File: config.mk
export PLATFORM = ihp-sg13g2
export DESIGN_NAME = uart_tx_fifo_flat
export DESIGN_NICKNAME = d
export VERILOG_FILES = /design/src/rtl/uart_tx_fifo_if.sv /design/src/rtl/uart_tx_fifo.sv /design/src/flat_wrapper.sv
export SDC_FILE = /design/constraint.sdc
export NUM_CORES = 1
export LEC_CHECK = 0
export BUFFER_PORTS_ARGS = -buffer_cell sg13g2_buf_2
export CORE_ASPECT_RATIO = 1.2
export CORE_MARGIN = 24
export CORE_UTILIZATION = 55
export CTS_CLUSTER_SIZE = 4
export DETAILED_ROUTE_END_ITERATION = 10
export PLACE_DENSITY = 0.84
export SYNTH_ARGS = -nofsm -noshare
export SYNTH_HDL_FRONTEND = slang
export SYNTH_SLANG_ARGS = --single-unit
File: constraint.sdc
create_clock -name i_clk -period 2.19 [get_ports i_clk]
set_input_delay 0.1095 -clock i_clk [delete_from_list [all_inputs] [get_ports i_clk]]
set_output_delay 0.1095 -clock i_clk [all_outputs]
set_load 0.01 [all_outputs]
File: src/rtl/uart_tx_fifo_if.sv
// Write-side bus of the buffered UART transmitter: byte strobe in, FIFO status out.
interface uart_tx_fifo_if #(
  parameter int ADDR_W = 4
);
  logic              i_wr_en;
  logic [7:0]        i_wr_byte;
  logic              o_full;
  logic              o_empty;
  logic [ADDR_W:0]   o_count;
  logic              o_overflow;

  modport master (output i_wr_en, i_wr_byte, input o_full, o_empty, o_count, o_overflow);
  modport slave  (input i_wr_en, i_wr_byte, output o_full, o_empty, o_count, o_overflow);
endinterface

File: src/rtl/uart_tx_fifo.sv
// FIFO-buffered 8N1 UART transmitter, LSB first, back-to-back frames.
// Define UART_TX_PARITY_EN to insert an even-parity bit between DATA and STOP.
module uart_tx_fifo #(
  parameter int CLKS_PER_BIT = 434,
  parameter int FIFO_DEPTH   = 16,
  parameter int ADDR_W       = 4
) (
  input  logic            i_clk,
  input  logic            i_rst_n,
  uart_tx_fifo_if.slave   wr,
  output logic            o_TX_bit,
  output logic            o_transfer_state,
  output logic            o_TX_done
);
  localparam int CNT_W = (CLKS_PER_BIT > 2) ? $clog2(CLKS_PER_BIT) : 1;
  localparam logic [CNT_W-1:0] CNT_LAST = CNT_W'(CLKS_PER_BIT - 1);
  localparam logic [CNT_W-1:0] CNT_DONE = CNT_W'(CLKS_PER_BIT - 2);
  localparam logic [ADDR_W:0]  CNT_FULL = (ADDR_W+1)'(FIFO_DEPTH);

  localparam logic [2:0] S_IDLE   = 3'd0;
  localparam logic [2:0] S_START  = 3'd1;
  localparam logic [2:0] S_DATA   = 3'd2;
  localparam logic [2:0] S_STOP   = 3'd3;
`ifdef UART_TX_PARITY_EN
  localparam logic [2:0] S_PARITY = 3'd4;
`endif

  logic [7:0]        mem [FIFO_DEPTH];
  logic [ADDR_W-1:0] wr_ptr, rd_ptr;
  logic [ADDR_W:0]   count, count_nxt;
  logic [2:0]        state;
  logic [CNT_W-1:0]  cnt;
  logic [2:0]        idx;
  logic [7:0]        shift;
  logic              bit_last, wr_ok, pop;

  assign bit_last = (cnt == CNT_LAST);
  assign wr_ok    = wr.i_wr_en && !wr.o_full;
  // Pop decisions use the registered empty flag, so a byte written into an
  // empty FIFO is only popped on the following edge.
  assign pop      = !wr.o_empty && ((state == S_IDLE) || (state == S_STOP && bit_last));
  assign wr.o_count = count;

  always_comb begin
    count_nxt = count;
    case ({wr_ok, pop})
      2'b10:   count_nxt = count + 1'b1;
      2'b01:   count_nxt = count - 1'b1;
      default: count_nxt = count;
    endcase
  end

  always_ff @(posedge i_clk) begin
    if (wr_ok) mem[wr_ptr] <= wr.i_wr_byte;
  end

  always_ff @(posedge i_clk) begin
    if (!i_rst_n) begin
      wr_ptr           <= '0;
      rd_ptr           <= '0;
      count            <= '0;
      wr.o_full        <= 1'b0;
      wr.o_empty       <= 1'b1;
      wr.o_overflow    <= 1'b0;
      state            <= S_IDLE;
      cnt              <= '0;
      idx              <= '0;
      shift            <= '0;
      o_TX_bit         <= 1'b1;
      o_transfer_state <= 1'b0;
      o_TX_done        <= 1'b0;
    end else begin
      if (wr_ok) wr_ptr <= wr_ptr + 1'b1;
      if (pop)   rd_ptr <= rd_ptr + 1'b1;
      count         <= count_nxt;
      wr.o_full     <= (count_nxt == CNT_FULL);
      wr.o_empty    <= (count_nxt == '0);
      wr.o_overflow <= wr.o_overflow | (wr.i_wr_en & wr.o_full);

      // Registered one cycle early so the pulse lands on the final STOP cycle.
      o_TX_done <= (state == S_STOP) && (cnt == CNT_DONE);

      if (state != S_IDLE) cnt <= bit_last ? '0 : cnt + 1'b1;
      if (pop) shift <= mem[rd_ptr];

      case (state)
        S_IDLE: if (pop) begin
          state            <= S_START;
          o_TX_bit         <= 1'b0;
          o_transfer_state <= 1'b1;
        end
        S_START: if (bit_last) begin
          state    <= S_DATA;
          idx      <= '0;
          o_TX_bit <= shift[0];
        end
        S_DATA: if (bit_last) begin
          if (idx == 3'd7) begin
`ifdef UART_TX_PARITY_EN
            state    <= S_PARITY;
            o_TX_bit <= ^shift;
`else
            state    <= S_STOP;
            o_TX_bit <= 1'b1;
`endif
          end else begin
            idx      <= idx + 3'd1;
            o_TX_bit <= shift[idx + 3'd1];
          end
        end
`ifdef UART_TX_PARITY_EN
        S_PARITY: if (bit_last) begin
          state    <= S_STOP;
          o_TX_bit <= 1'b1;
        end
`endif
        S_STOP: if (bit_last) begin
          if (pop) begin
            state    <= S_START;
            o_TX_bit <= 1'b0;
          end else begin
            state            <= S_IDLE;
            o_TX_bit         <= 1'b1;
            o_transfer_state <= 1'b0;
          end
        end
        default: begin
          state            <= S_IDLE;
          o_TX_bit         <= 1'b1;
          o_transfer_state <= 1'b0;
        end
      endcase
    end
  end
endmodule

File: src/flat_wrapper.sv
// flat-port wrapper written by rule: the top's interface ports become plain ports
module uart_tx_fifo_flat 
#(
  parameter int CLKS_PER_BIT = 434,
  parameter int FIFO_DEPTH   = 16,
  parameter int ADDR_W       = 4
)
  (i_clk, i_rst_n, o_TX_bit, o_transfer_state, o_TX_done, wr_i_wr_en, wr_i_wr_byte, wr_o_full, wr_o_empty, wr_o_count, wr_o_overflow);
  uart_tx_fifo_if #(.ADDR_W(ADDR_W)) wr_i ();
  input  logic i_clk;
  input  logic i_rst_n;
  output logic o_TX_bit;
  output logic o_transfer_state;
  output logic o_TX_done;
  input wire logic [$bits(wr_i.i_wr_en)-1:0] wr_i_wr_en;
  input wire logic [$bits(wr_i.i_wr_byte)-1:0] wr_i_wr_byte;
  output wire logic [$bits(wr_i.o_full)-1:0] wr_o_full;
  output wire logic [$bits(wr_i.o_empty)-1:0] wr_o_empty;
  output wire logic [$bits(wr_i.o_count)-1:0] wr_o_count;
  output wire logic [$bits(wr_i.o_overflow)-1:0] wr_o_overflow;
  assign wr_i.i_wr_en = wr_i_wr_en;
  assign wr_i.i_wr_byte = wr_i_wr_byte;
  assign wr_o_full = wr_i.o_full;
  assign wr_o_empty = wr_i.o_empty;
  assign wr_o_count = wr_i.o_count;
  assign wr_o_overflow = wr_i.o_overflow;
  uart_tx_fifo #(.CLKS_PER_BIT(CLKS_PER_BIT), .FIFO_DEPTH(FIFO_DEPTH), .ADDR_W(ADDR_W)) u_core (.i_clk(i_clk), .i_rst_n(i_rst_n), .wr(wr_i), .o_TX_bit(o_TX_bit), .o_transfer_state(o_transfer_state), .o_TX_done(o_TX_done));
endmodule
File: ihp-sg13g2_excerpts/config.mk
# From ihp-sg13g2/config.mk (excerpt)
# The design's config.mk overrides what is set with ?=.
export DONT_USE_CELLS += \
sg13g2_lgcp_1 \
sg13g2_sighold \
sg13g2_slgcp_1 \
sg13g2_dfrbp_2
export IO_PLACER_V ?= Metal2
export IO_PLACER_H ?= Metal3
export CORE_MARGIN ?= 17.5
export PLACE_DENSITY ?= 0.65
export MIN_ROUTING_LAYER    ?= Metal2
export MAX_ROUTING_LAYER    ?= Metal5
File: ihp-sg13g2_excerpts/tech.lef
# From ihp-sg13g2/lef/sg13g2_tech.lef (excerpt)
LAYER Metal1
  TYPE ROUTING ;
  DIRECTION HORIZONTAL ;
  PITCH 0.42 ;
  WIDTH 0.16 ;
END Metal1
LAYER Metal2
  TYPE ROUTING ;
  DIRECTION VERTICAL ;
  PITCH 0.48 ;
  WIDTH 0.20 ;
END Metal2
LAYER Metal3
  TYPE ROUTING ;
  DIRECTION HORIZONTAL ;
  PITCH 0.42 ;
  WIDTH 0.20 ;
END Metal3
LAYER Metal4
  TYPE ROUTING ;
  DIRECTION VERTICAL ;
  PITCH 0.48 ;
  WIDTH 0.20 ;
END Metal4
LAYER Metal5
  TYPE ROUTING ;
  DIRECTION HORIZONTAL ;
  PITCH 0.42 ;
  WIDTH 0.20 ;
END Metal5
# From ihp-sg13g2/lef/sg13g2_stdcell.lef (excerpt)
SITE CoreSite
  CLASS CORE ;
  SIZE 0.48 BY 3.78 ;
END CoreSite
File: ihp-sg13g2_excerpts/setRC.tcl
# From ihp-sg13g2/setRC.tcl (excerpt)
# Resistance in kohm and capacitance in pF, per um of wire. Final timing uses extracted values instead.
set_layer_rc -layer Metal2 -resistance 2.53519E-03 -capacitance 1.69121E-04
set_layer_rc -layer Metal3 -resistance 1.54329E-03 -capacitance 1.82832E-04
set_layer_rc -layer Metal4 -resistance 6.31424E-04 -capacitance 1.66454E-04
set_layer_rc -layer Metal5 -resistance 6.84051E-04 -capacitance 8.57431E-05
set_wire_rc -signal -resistance 2.07259E-03 -capacitance 1.73072E-04
set_wire_rc -clock -resistance 2.48603E-03 -capacitance 1.44812E-04
File: ihp-sg13g2_excerpts/cells.lib
/* An excerpt, not the whole library; the values are those that the flow read. Cells: for some kinds
   of gate, the type with the most instances after synthesis (run 1). It also covers part of the
   worst setup path after layout (run 1). Some of that path's arcs have their delay table, in full.
   Of an arc's conditions, only those that set its delay on the path are kept. Other cells,
   attributes and tables are omitted. */
/* ihp-sg13g2/lib/sg13g2_stdcell_typ_1p20V_25C.lib */
library (sg13g2_stdcell_typ_1p20V_25C) {
  delay_model : table_lookup;
  capacitive_load_unit (1,pf);
  leakage_power_unit : "1pW";
  time_unit : "1ns";
  voltage_unit : "1V";
  input_threshold_pct_fall : 50;
  input_threshold_pct_rise : 50;
  nom_temperature : 25;
  nom_voltage : 1.2;
  output_threshold_pct_fall : 50;
  output_threshold_pct_rise : 50;
  slew_lower_threshold_pct_fall : 20;
  slew_lower_threshold_pct_rise : 20;
  slew_upper_threshold_pct_fall : 80;
  slew_upper_threshold_pct_rise : 80;
  operating_conditions (sg13g2_stdcell_typ_1p20V_25C) {
    process : 1;
    temperature : 25;
    voltage : 1.2;
  }
  lu_table_template (TIMING_DELAY_7x7ds1) {
    variable_1 : input_net_transition;
    variable_2 : total_output_net_capacitance;
  }
  cell (sg13g2_buf_1) {
    area : 7.2576;
    cell_leakage_power : 110.317;
    pin (X) {
      direction : "output";
      function : "A";
      max_capacitance : 0.3;
    }
    pin (A) {
      direction : "input";
      capacitance : 0.00226339;
      rise_capacitance : 0.00229273;
      fall_capacitance : 0.00223405;
    }
  }
  cell (sg13g2_dfrbpq_1) {
    area : 48.9888;
    cell_leakage_power : 510.516;
    pin (Q) {
      direction : "output";
      function : "IQ";
      max_capacitance : 0.3;
    }
    pin (CLK) {
      direction : "input";
      capacitance : 0.00276968;
      rise_capacitance : 0.00296935;
      fall_capacitance : 0.00253673;
    }
    pin (D) {
      direction : "input";
      capacitance : 0.00141962;
      rise_capacitance : 0.00140953;
      fall_capacitance : 0.00142972;
    }
    pin (RESET_B) {
      direction : "input";
      capacitance : 0.00508666;
      rise_capacitance : 0.00509659;
      fall_capacitance : 0.00507838;
    }
    ff (IQ,IQN) {
      clear : "RESET_B'";
      clocked_on : "CLK";
      next_state : "D";
    }
  }
  cell (sg13g2_mux2_1) {
    area : 18.144;
    cell_leakage_power : 246.339;
    pin (X) {
      direction : "output";
      function : "(!S*A0)+(S*A1)";
      max_capacitance : 0.3;
      timing () {
        related_pin : "S";
        timing_sense : negative_unate;
        timing_type : combinational;
        when : "(A0 * !A1)";
        cell_fall (TIMING_DELAY_7x7ds1) {
          index_1 ("0.0186, 0.0966, 0.174, 0.3294, 0.6408, 1.263, 2.5074");
          index_2 ("0.001, 0.0234, 0.039, 0.0648, 0.108, 0.18, 0.3");
          values ( \
            "0.138607, 0.204684, 0.240811, 0.299048, 0.395457, 0.555442, 0.821987", \
            "0.171992, 0.237997, 0.274246, 0.332492, 0.428918, 0.58914, 0.855724", \
            "0.193266, 0.259153, 0.295551, 0.353757, 0.450214, 0.610351, 0.876965", \
            "0.223782, 0.289763, 0.326061, 0.384371, 0.480781, 0.640974, 0.90745", \
            "0.268417, 0.334422, 0.370815, 0.429111, 0.525507, 0.685743, 0.952196", \
            "0.330238, 0.396961, 0.433315, 0.491585, 0.588106, 0.748273, 1.01484", \
            "0.412935, 0.481315, 0.517845, 0.576458, 0.672935, 0.833431, 1.0999" \
          );
        }
      }
    }
    pin (A0) {
      direction : "input";
      capacitance : 0.00278055;
      rise_capacitance : 0.00282301;
      fall_capacitance : 0.00273808;
    }
    pin (A1) {
      direction : "input";
      capacitance : 0.00288461;
      rise_capacitance : 0.0029269;
      fall_capacitance : 0.00284232;
    }
    pin (S) {
      direction : "input";
      capacitance : 0.00505031;
      rise_capacitance : 0.00509659;
      fall_capacitance : 0.00500403;
    }
  }
  cell (sg13g2_nor2_1) {
    area : 7.2576;
    cell_leakage_power : 82.9235;
    pin (Y) {
      direction : "output";
      function : "!(A+B)";
      max_capacitance : 0.3;
      timing () {
        related_pin : "B";
        timing_sense : negative_unate;
        timing_type : combinational;
        cell_rise (TIMING_DELAY_7x7ds1) {
          index_1 ("0.0186, 0.0966, 0.174, 0.3294, 0.6408, 1.263, 2.5074");
          index_2 ("0.001, 0.0234, 0.039, 0.0648, 0.108, 0.18, 0.3");
          values ( \
            "0.0354437, 0.167884, 0.257977, 0.406183, 0.654438, 1.06774, 1.75696", \
            "0.0583183, 0.203188, 0.293381, 0.442158, 0.690831, 1.10461, 1.79402", \
            "0.0706742, 0.236449, 0.327929, 0.476635, 0.725244, 1.14, 1.82824", \
            "0.0875366, 0.294866, 0.395804, 0.54924, 0.798443, 1.21217, 1.90141", \
            "0.110238, 0.382659, 0.507416, 0.682432, 0.944948, 1.36212, 2.05097", \
            "0.139966, 0.503209, 0.664244, 0.885028, 1.19355, 1.64636, 2.34522", \
            "0.178398, 0.659607, 0.878351, 1.16965, 1.5666, 2.11326, 2.89652" \
          );
        }
      }
    }
    pin (A) {
      direction : "input";
      capacitance : 0.00304068;
      rise_capacitance : 0.00301218;
      fall_capacitance : 0.00306918;
    }
    pin (B) {
      direction : "input";
      capacitance : 0.00291906;
      rise_capacitance : 0.00299277;
      fall_capacitance : 0.00284534;
    }
  }
  cell (sg13g2_o21ai_1) {
    area : 9.072;
    cell_leakage_power : 126.64;
    pin (Y) {
      direction : "output";
      function : "!((A1+A2)*B1)";
      max_capacitance : 0.3;
    }
    pin (A1) {
      direction : "input";
      capacitance : 0.00337155;
      rise_capacitance : 0.00346418;
      fall_capacitance : 0.00327892;
    }
    pin (A2) {
      direction : "input";
      capacitance : 0.0033406;
      rise_capacitance : 0.00352754;
      fall_capacitance : 0.00315366;
    }
    pin (B1) {
      direction : "input";
      capacitance : 0.00320963;
      rise_capacitance : 0.00329962;
      fall_capacitance : 0.00311964;
    }
  }
}
The excerpt's cells in the synthesized netlist (run 1)

Instances and area:

| cell                          | number | total area (um^2) |
|---|---|---|
| dfrbpq_1                      | 169    | 8,279.1 |
| mux2_1                        | 130    | 2,358.7 |
| buf_1                         | 45     | 326.6 |
| nor2_1                        | 40     | 290.3 |
| o21ai_1                       | 22     | 199.6 |
| types not in the excerpt (26) | 197    | 3,093.4 |
| total                         | 603    | 14,547.7 |

Worst setup path after layout (run 1), arc by arc

Extracted parasitics: loads include the wires, and delays are computed at the effective capacitance, not at the whole load.

Path kind: flip-flop to flip-flop
Clock arrival at the launching flip-flop: 0.3662 ns

Arcs:

| cell     | pins   | edges      | wire delay to the input (ns) | input transition (ns) | output load (pF) | cell delay (ns) |
|---|---|---|---|---|---|---|
| dfrbpq_1 | CLK->Q | rise->fall | 0.0000                       | 0.0247                | 0.0184           | 0.1997 |
| nor2b_1  | A->Y   | fall->rise | 0.0002                       | 0.0643                | 0.0286           | 0.2185 |
| nand3b_1 | B->Y   | rise->fall | 0.0006                       | 0.2470                | 0.0295           | 0.3206 |
| nor2_1   | B->Y   | fall->rise | 0.0005                       | 0.2769                | 0.0629           | 0.5128 |
| mux2_1   | S->X   | rise->fall | 0.0016                       | 0.5342                | 0.0062           | 0.2686 |

Arrival: 1.8894 ns
Data required time: 2.4360 ns
Slack: 0.5466 ns

==> flow_summary.json, run 1 <==
{
  "reg2reg_from": "u_core.wr.o_full$_SDFF_PN0_",
  "finalMaxSlewViolations": 0,
  "critPathLaunchType": "flip-flop",
  "cts_tree": "built",
  "switching_share": 0.1854,
  "ir_drop_mv": 9.830,
  "gp_congestion": 0.4852,
  "rsz0062_at_grt": "no",
  "hp-class": "primary input to flip-flop",
  "overflow": 0,
  "maxCapViolations": 0,
  "htreeDepth": 5,
  "post_drt_wl_per_cell_um": 28.61,
  "setup_viol": 0,
  "antenna_cells": 0,
  "rows": 46,
  "nWellTaps": 0,
  "vias": 5143,
  "layout_setup_ws_ns": 0.5466,
  "insertion_delay_ns": 0.37,
  "dp.cells": 780,
  "p_leak_nw": 650.3,
  "drc": 0,
  "cts_buffers": 49,
  "wl_metal3_mm": 8.953,
  "power.density_nw_per_um2": 541.0,
  "io_pins": 22,
  "p_comb_frac": 0.142,
  "seq_area_frac_synth": 0.5691,
  "period_share": 0.7504,
  "drive_above_1_share": 0.08737,
  "clock_power_share": 0.336,
  "tns_ns": 0,
  "synth_area_um2": 14550,
  "synthMostInstantiatedCell": "dfrbpq_1",
  "viasPerCell": 6.072,
  "crit_chain": "nor2b_1 > nand3b_1 > nor2_1 > mux2_1",
  "cts_setup_buffers": 0,
  "power.internal_w": 0.007721,
  "r2r_slack_ns": 0.55,
  "synth_top_cells_by_count": "169 x dfrbpq_1, 130 x mux2_1, 45 x buf_1",
  "nFillCells": 1058,
  "cts.sinks": 169,
  "syn_area_per_cell_um2": 24.13,
  "antenna_found_initial": 0,
  "cts_hold_buf": 9,
  "grt_usage": 0.07425,
  "grt_pass1_wl_mm": 38.44,
  "die_h_um": 226.2,
  "drt_iter0_markers": 329,
  "synth_cell_types": 31,
  "finClkSkew_ns": 0.005609,
  "fp.dieW_um": 196.5,
  "route.metal4.wl_um": 768,
  "power.switching_w": 0.001757,
  "startpoint": "u_core.wr.o_full$_SDFF_PN0_",
  "dieArea_um2": 44430,
  "cts-resized-gates": 0,
  "synth_top_area_frac": 0.5691,
  "grt_max_degree": 17,
  "r2r_cells": 4,
  "ctsRootBufferMaster": "buf_8",
  "synth_warnings": 1,
  "yosys_most_used_dff": "dfrbpq_1",
  "hold_viol": 0,
  "final_cells": 847,
  "worstMarginPinSlew_ns": 0.5342,
  "status": "finished with violations",
  "dpl.hpwl_mm": 17.95,
  "violations": "fanout limit",
  "final_nets": 851,
  "drv_fanout": 1,
  "ant_nets": 0,
  "slowest_delay_ns": 0.51,
  "crit_path_end_kind": "flip-flop",
  "cp.arrival_ns": 1.89,
  "worstSetupPathType": "flip-flop to flip-flop",
  "synthCells": 603,
  "cts_max_path_buffers": 3,
  "drt_wl_total_mm": 24.24,
  "fin_util": 0.6794,
  "slew_headroom": 0.7869,
  "fp.coreArea_um2": 25790,
  "synth_area_leaders": "dfrbpq_1 57%, mux2_1 16%, mux4_1 10%",
  "start_util": 0.5641,
  "yosys.area.top_type": "dfrbpq_1",
  "hp-start": "wr_i_wr_byte[6]",
  "synthToLayoutAreaGrowth_pct": 20.44,
  "period_needed_ns": 1.643,
  "p_seq_frac": 0.522,
  "setup.worst_path.end": "u_core.mem[9][1]$_DFFE_PP_",
  "wl_metal2_mm": 14.51,
  "clock.fmax_ghz": 0.6085,
  "dp_slack_ns": 0.5730,
  "crit_fanout": 8,
  "cp_slowest_cell": "nor2_1",
  "port_buffers": 21,
  "required_ns": 2.44,
  "dr.pass1.iters": 4,
  "grt_pass1_vias": 5415,
  "clkTransAtPathRegs_ns": 0.03,
  "total_power_w": 0.009479,
  "r2r-end": "u_core.mem[9][1]$_DFFE_PP_",
  "ys_seq_elements": 169
}
## layer usage
metal,vias up,global-route usage,share of wire
Metal1,2636,-,-
Metal3,130,0.09827,0.37
Metal5,-,0,0
Metal2,2377,0.2110,0.60
Metal4,0,0.0006949,0.032
## power groups by stage
stage | Combinational (W) | Sequential (W) | Clock (W)
3_5_place_dp | 0.00133 | 0.00498 | 0
4_1_cts | 0.00135 | 0.00495 | 0.00320
6_report | 0.00135 | 0.00495 | 0.00318
2_1_floorplan | 0.00111 | 0.00490 | 0
3_3_place_gp | 0.00129 | 0.00496 | 0
5_1_grt | 0.00146 | 0.00498 | 0.00335
## through the flow
stage	hold slack, ns	area, um^2
floorplan	0.2279	15770
global placement	0.2732	15820
detailed placement	0.2784	15820
CTS	0.1009	17520
global route	0.1044	17520
finish	0.1269	17520
## cell usage in the layout (no fill, tap or decap), drive strengths merged, types with 8 or more instances in the layout
cell type,netlist,layout
a21oi,8,8
buf,63,121
dfrbpq,169,169
dlygate4sd3,0,9
inv,19,28
mux2,130,130
mux4,40,40
nand2,14,14
nand3,20,20
nor2,40,40
nor3,11,11
o21ai,22,22
tiehi,1,169
xnor2,11,11
xor2,9,9
## how the worst min path moves through the flow
stage	endpoint	cells past startpoint
finish	u_core.mem[4][6]$_DFFE_PP_	3
global route	u_core.mem[13][6]$_DFFE_PP_	3
CTS	u_core.mem[4][6]$_DFFE_PP_	3
detailed placement	u_core.wr.o_overflow$_SDFF_PN0_	2
global placement	u_core.wr.o_overflow$_SDFF_PN0_	2
floorplan	u_core.wr.o_overflow$_SDFF_PN0_	2
## registers in the layout, summed over array words and instances (netlist names)
name,cells
u_core.cnt,9
u_core.idx,3
u_core.state,2
u_core.mem,128
u_core.wr.o_count,5
u_core.wr.o_full,1
u_core.o_TX_bit,1
u_core.wr.o_overflow,1
u_core.wr_ptr,4
u_core.wr.o_empty,1
u_core.o_TX_done,1
u_core.shift,8
u_core.rd_ptr,4
u_core.o_transfer_state,1
## layout make-up
class	instances	area, um^2	area share
Inverter	19	103.4	0.005902
Sequential cell	169	8279	0.4725
Multi-Input combinational cell	351	5652	0.3226
Tie cell	169	1227	0.07000
Clock buffer	49	1504	0.08584
Clock inverter	9	48.99	0.002796
Timing Repair Buffer	81	707.6	0.04039
## critical path: cells and delay by family (launching register included)
family,cells,cell delay [ns]
mux,1,0.27
simple gates,3,1.05
flops,1,0.20
## cells by family after synthesis
family | share of synthesized area
mux | 0.2669
flops | 0.5691
simple gates | 0.07521
buf+inv | 0.04191
compound gates | 0.02643
xor+xnor | 0.01996
other cells | 0.0004989
Power figures use the tool's default switching activity.
==> run 2: changes to the inputs <==
==> constraint.sdc (replaced) <==
create_clock -name i_clk -period 1.6 [get_ports i_clk]
set_input_delay 0.08 -clock i_clk [delete_from_list [all_inputs] [get_ports i_clk]]
set_output_delay 0.08 -clock i_clk [all_outputs]
set_load 0.01 [all_outputs]
==> flow_summary.json, run 2 (synthesis results as in run 1) <==
{
  "status": "finished with violations",
  "violations": "fanout limit",
  "grt_pass1_wl_mm": 38.95,
  "r2r_slack_ns": 0.14,
  "period_share": 0.9112,
  "seqCellArea_um2": 8279,
  "crit_chain": "nor4_2 > nand4_1 > buf_1 > a21oi_1 > a22oi_1 > xor2_1 > nor2_1",
  "io_pins": 22,
  "maxCapViolations": 0,
  "slew_headroom": 0.8666,
  "antenna_found_initial": 0,
  "cp.arrival_ns": 1.69,
  "worstSetupPathType": "flip-flop to flip-flop",
  "ir_drop_mv": 12.62,
  "top_regs": "u_core.mem x128, u_core.cnt x9, u_core.shift x8",
  "crit_fanout": 5,
  "tns_ns": 0,
  "drc": 0,
  "cts_buffers": 49,
  "clkTransAtPathRegs_ns": 0.03,
  "dieArea_um2": 44430,
  "port_buffers": 21,
  "layout_setup_ws_ns": 0.1421,
  "largest_reg_flops": 128,
  "insertion_delay_ns": 0.37,
  "cts_tree": "built",
  "drv_fanout": 1,
  "gp_congestion": 0.4856,
  "drt_iter0_markers": 281,
  "switching_share": 0.1865,
  "start_util": 0.5641,
  "p_seq_frac": 0.522,
  "power.density_nw_per_um2": 735.7,
  "power.switching_w": 0.002426,
  "overflow": 0,
  "hp-class": "primary input to flip-flop",
  "drt_wl_total_mm": 24.59,
  "cp_slowest_cell": "nor4_2",
  "fp.dieW_um": 196.5,
  "crit_path_end_kind": "flip-flop",
  "drive_above_1_share": 0.09756,
  "die_h_um": 226.2,
  "dpl.hpwl_mm": 17.82,
  "cp_top_family": "simple AND/OR/NAND/NOR gates",
  "multi_input_area_um2": 5652,
  "p_leak_nw": 643.6,
  "fp.coreArea_um2": 25790,
  "finClkSkew_ns": 0.006130,
  "final_cell_mix": "169 x dfrbpq_1, 169 x tiehi, 130 x mux2_1",
  "slowest_delay_ns": 0.23,
  "htreeDepth": 5,
  "worstMarginPinSlew_ns": 0.3344,
  "rsz0062_at_grt": "no",
  "ant_nets": 0,
  "required_ns": 1.83,
  "grt_usage": 0.07514,
  "dp_slack_ns": 0.1470,
  "ctsRootBufferMaster": "buf_8",
  "nFillCells": 1045,
  "critPathLaunchType": "flip-flop",
  "nWellTaps": 0,
  "total_power_w": 0.01301,
  "post_drt_wl_per_cell_um": 28.56,
  "period_needed_ns": 1.458,
  "p_comb_frac": 0.144,
  "antenna_cells": 0,
  "setup_viol": 0,
  "rows": 46,
  "finalMaxSlewViolations": 0,
  "grt_pass1_vias": 5586,
  "clock_power_share": 0.334,
  "top_register": "u_core.mem",
  "synthToLayoutAreaGrowth_pct": 21.51,
  "grt_max_degree": 17,
  "crit_buf_inv": 1,
  "cts.sinks": 169,
  "hold_viol": 0,
  "vias": 5295,
  "dr.pass1.iters": 4,
  "cts_max_path_buffers": 3,
  "power.internal_w": 0.01058,
  "clock.fmax_ghz": 0.6859,
  "final_nets": 865,
  "viasPerCell": 6.150
}
[run 2: changes by cell type in the layout (fill, tap and decap cells not counted), sizes merged]
cell,delta
buf,+14
[run 2: repair_timing]
item | CTS | global route
setup endpoints to repair | 0 | 12
gates resized for setup | 0 | 0
setup buffers | 0 | 4
hold endpoints to repair | 15 | 0
hold buffers | 9 | 0
[run 2: per-stage QoR]
stage	hold slack, ns	utilization	cells	cell area (um^2)
2_1_floorplan	0.1984	-	771	15770
3_3_place_gp	0.2538	0.6181	790	15940
3_5_place_dp	0.2601	0.6181	790	15940
4_1_cts	0.06534	0.6840	857	17640
5_1_grt	0.09653	0.6855	861	17680
6_report	0.1036	0.6855	861	17680
[run 2: power by group through the flow]
| stage | clock, W | combinational, W | sequential [W] |
|---|---|---|---|
| after detailed placement | 0 | 0.00183 | 0.00684 |
| after floorplan | 0 | 0.00152 | 0.00670 |
| after global placement | 0 | 0.00177 | 0.00680 |
| after global routing | 0.00457 | 0.00201 | 0.00684 |
| after CTS | 0.00437 | 0.00186 | 0.00680 |
| final | 0.00434 | 0.00187 | 0.00679 |
[run 2: per-layer routing]
layer / share of wire / wire length, um / global-route usage / vias to the layer above
Metal1: - / - / - / 2667
Metal3: 0.39 / 9480 / 0.1046 / 151
Metal4: 0.042 / 1038 / 0.001390 / 3
Metal5: 0.0012 / 29 / 0 / -
Metal2: 0.57 / 14040 / 0.2063 / 2474
[run 2: final timing paths]
check / end / from / cells after the start
hold reg to reg: u_core.wr.o_overflow$_SDFF_PN0_ / u_core.wr.o_overflow$_SDFF_PN0_ / 2
hold / removal: u_core.mem[4][1]$_DFFE_PP_ / wr_i_wr_byte[1] / 3
setup / recovery: u_core.wr.o_count[3]$_SDFF_PN0_ / u_core.cnt[3]$_SDFFE_PN0P_ / 7
setup reg to reg: u_core.wr.o_count[3]$_SDFF_PN0_ / u_core.cnt[3]$_SDFFE_PN0P_ / 7
[run 2: worst register-to-register path, stage by stage, from the launching register on]
cell and delay (ns):
dfrbpq_1 0.21, nor4_2 0.23, nand4_1 0.23, buf_1 0.16, a21oi_1 0.15, a22oi_1 0.13, xor2_1 0.12, nor2_1 0.08
[run 2: area by class of cell]
| class | instances | share of cell area |
|---|---|---|
| clock buffer | 49 | 0.08509 |
| sequential | 169 | 0.4683 |
| timing repair buffer | 95 | 0.04886 |
| clock inverter | 9 | 0.002771 |
| tie | 169 | 0.06938 |
| inverter | 19 | 0.005850 |
| multi-input combinational | 351 | 0.3197 |
==> run 3: changes to the inputs <==
--- a/config.mk
+++ b/config.mk
@@ -6,8 +6,9 @@
 export NUM_CORES = 1
 export LEC_CHECK = 0
 export BUFFER_PORTS_ARGS = -buffer_cell sg13g2_buf_2
+export CAP_MARGIN = 10
 export CORE_ASPECT_RATIO = 1.2
-export CORE_MARGIN = 24
+export CORE_MARGIN = 17
 export CORE_UTILIZATION = 55
 export CTS_CLUSTER_SIZE = 4
 export DETAILED_ROUTE_END_ITERATION = 10
==> flow_summary.json, run 3 (synthesis results as in run 1) <==
{
  "violations": "fanout limit",
  "reg2reg_from": "u_core.wr.o_full$_SDFF_PN0_",
  "power.internal_w": 0.01058,
  "ant_nets": 0,
  "startpoint": "u_core.wr.o_full$_SDFF_PN0_",
  "setup_viol": 0,
  "gp_congestion": 0.4556,
  "rows": 46,
  "insertion_delay_ns": 0.37,
  "start_util": 0.5659,
  "power.density_nw_per_um2": 736.2,
  "grt_pass1_wl_mm": 38.10,
  "overflow": 0,
  "io_pins": 22,
  "vias": 5158,
  "viasPerCell": 6.012,
  "cp.arrival_ns": 1.66,
  "drv_fanout": 1,
  "period_needed_ns": 1.414,
  "drive_above_1_share": 0.1014,
  "finClkSkew_ns": 0.006631,
  "cts.sinks": 169,
  "htreeDepth": 5,
  "nFillCells": 1051,
  "dpl.hpwl_mm": 17.31,
  "period_share": 0.8840,
  "hp-start": "wr_i_wr_byte[1]",
  "dieArea_um2": 38710,
  "ir_drop_mv": 7.349,
  "tns_ns": 0,
  "drt_wl_total_mm": 24.09,
  "grt_usage": 0.08545,
  "final_cell_mix": "169 x dfrbpq_1, 169 x tiehi, 130 x mux2_1",
  "grt_pass1_vias": 5457,
  "required_ns": 1.84,
  "hold_viol": 0,
  "hp-class": "primary input to flip-flop",
  "synthToLayoutAreaGrowth_pct": 21.29,
  "clock.fmax_ghz": 0.7070,
  "ctsRootBufferMaster": "buf_8",
  "nWellTaps": 0,
  "cts_tree": "built",
  "total_power_w": 0.01299,
  "antenna_cells": 0,
  "maxCapViolations": 0,
  "rsz0062_at_grt": "no",
  "slew_headroom": 0.8745,
  "power.switching_w": 0.002413,
  "port_buffers": 21,
  "p_comb_frac": 0.143,
  "p_leak_nw": 640.0,
  "dr.pass1.iters": 4,
  "die_h_um": 212.2,
  "top_register": "u_core.mem",
  "switching_share": 0.1857,
  "worstMarginPinSlew_ns": 0.3148,
  "drc": 0,
  "worstSetupPathType": "flip-flop to flip-flop",
  "top_regs": "u_core.mem x128, u_core.cnt x9, u_core.shift x8",
  "clkTransAtPathRegs_ns": 0.02,
  "cts_buffers": 49,
  "grt_max_degree": 17,
  "final_nets": 862,
  "crit_path_end_kind": "flip-flop",
  "status": "finished with violations",
  "post_drt_wl_per_cell_um": 28.08,
  "cts_max_path_buffers": 3,
  "seqCellArea_um2": 8279,
  "p_seq_frac": 0.522,
  "clock_power_share": 0.335,
  "fp.coreArea_um2": 25710,
  "antenna_found_initial": 0,
  "finalMaxSlewViolations": 0,
  "crit_fanout": 5,
  "drt_iter0_markers": 263,
  "critPathLaunchType": "flip-flop",
  "largest_reg_flops": 128,
  "fp.dieW_um": 182.5,
  "multi_input_area_um2": 5652
}
## run 3: cell types whose count changed in the layout (fill, tap and decap cells not counted), sizes merged
cell  before  now
buf      135  132
## run 3: per-layer routing
metal,global-route usage,vias to the layer above,wire [um]
Metal1,-,2658,-
Metal2,0.2400,2380,14330
Metal3,0.1160,120,9096
Metal4,0.0006962,0,659
Metal5,0,-,0
## run 3: through the flow
| stage | cells | util | hold WS [ns] | worst slack (ns) | cell area (um^2) |
|---|---|---|---|---|---|
| after floorplan | 771 | - | 0.1984 | 0.3722 | 15770 |
| after global placement | 790 | 0.6199 | 0.2607 | 0.2305 | 15940 |
| after detailed placement | 790 | 0.6199 | 0.2661 | 0.1679 | 15940 |
| after CTS | 857 | 0.6861 | 0.05919 | 0.1170 | 17640 |
| after global routing | 858 | 0.6864 | 0.07471 | 0.04671 | 17650 |
| final | 858 | 0.6864 | 0.09506 | 0.1856 | 17650 |
## run 3: layout make-up
| type | count | area share |
|---|---|---|
| Sequential cell | 169 | 0.4692 |
| Multi-Input combinational cell | 351 | 0.3203 |
| Clock buffer | 49 | 0.08524 |
| Tie cell | 169 | 0.06951 |
| Timing Repair Buffer | 92 | 0.04710 |
| Inverter | 19 | 0.005861 |
| Clock inverter | 9 | 0.002776 |
## run 3: critical path: stages, from the launching register on
cell and delay [ns]:
dfrbpq_1 0.19, nor2b_1 0.21, nand2_1 0.22, nor3_1 0.23
buf_1 0.23, mux2_1 0.21
## run 3: worst paths after layout
| kind | slack, ns | cells past startpoint | to |
|---|---|---|---|
| worst max-delay path | 0.19 | 5 | u_core.mem[4][0]$_DFFE_PP_ |
| worst min register to register | 0.29 | 2 | u_core.shift[2]$_SDFFE_PN0P_ |
| worst max register to register | 0.19 | 5 | u_core.mem[4][0]$_DFFE_PP_ |
| worst min-delay path | 0.1 | 3 | u_core.mem[12][1]$_DFFE_PP_ |
## run 3: what timing repair did
item / CTS / global route
setup endpoints to repair: 0 / 3
hold endpoints to repair: 18 / 0
resized for setup: 0 / 1
hold buffers: 9 / 0
setup buffers: 0 / 1
## run 3: power groups by stage
stage               combinational (W)  clock (W)  sequential, W
global placement              0.00176          0        0.00680
finish                        0.00186    0.00436        0.00678
detailed placement            0.00182          0        0.00682
global route                  0.00200    0.00458        0.00683
floorplan                     0.00152          0        0.00670
CTS                           0.00186    0.00439        0.00678
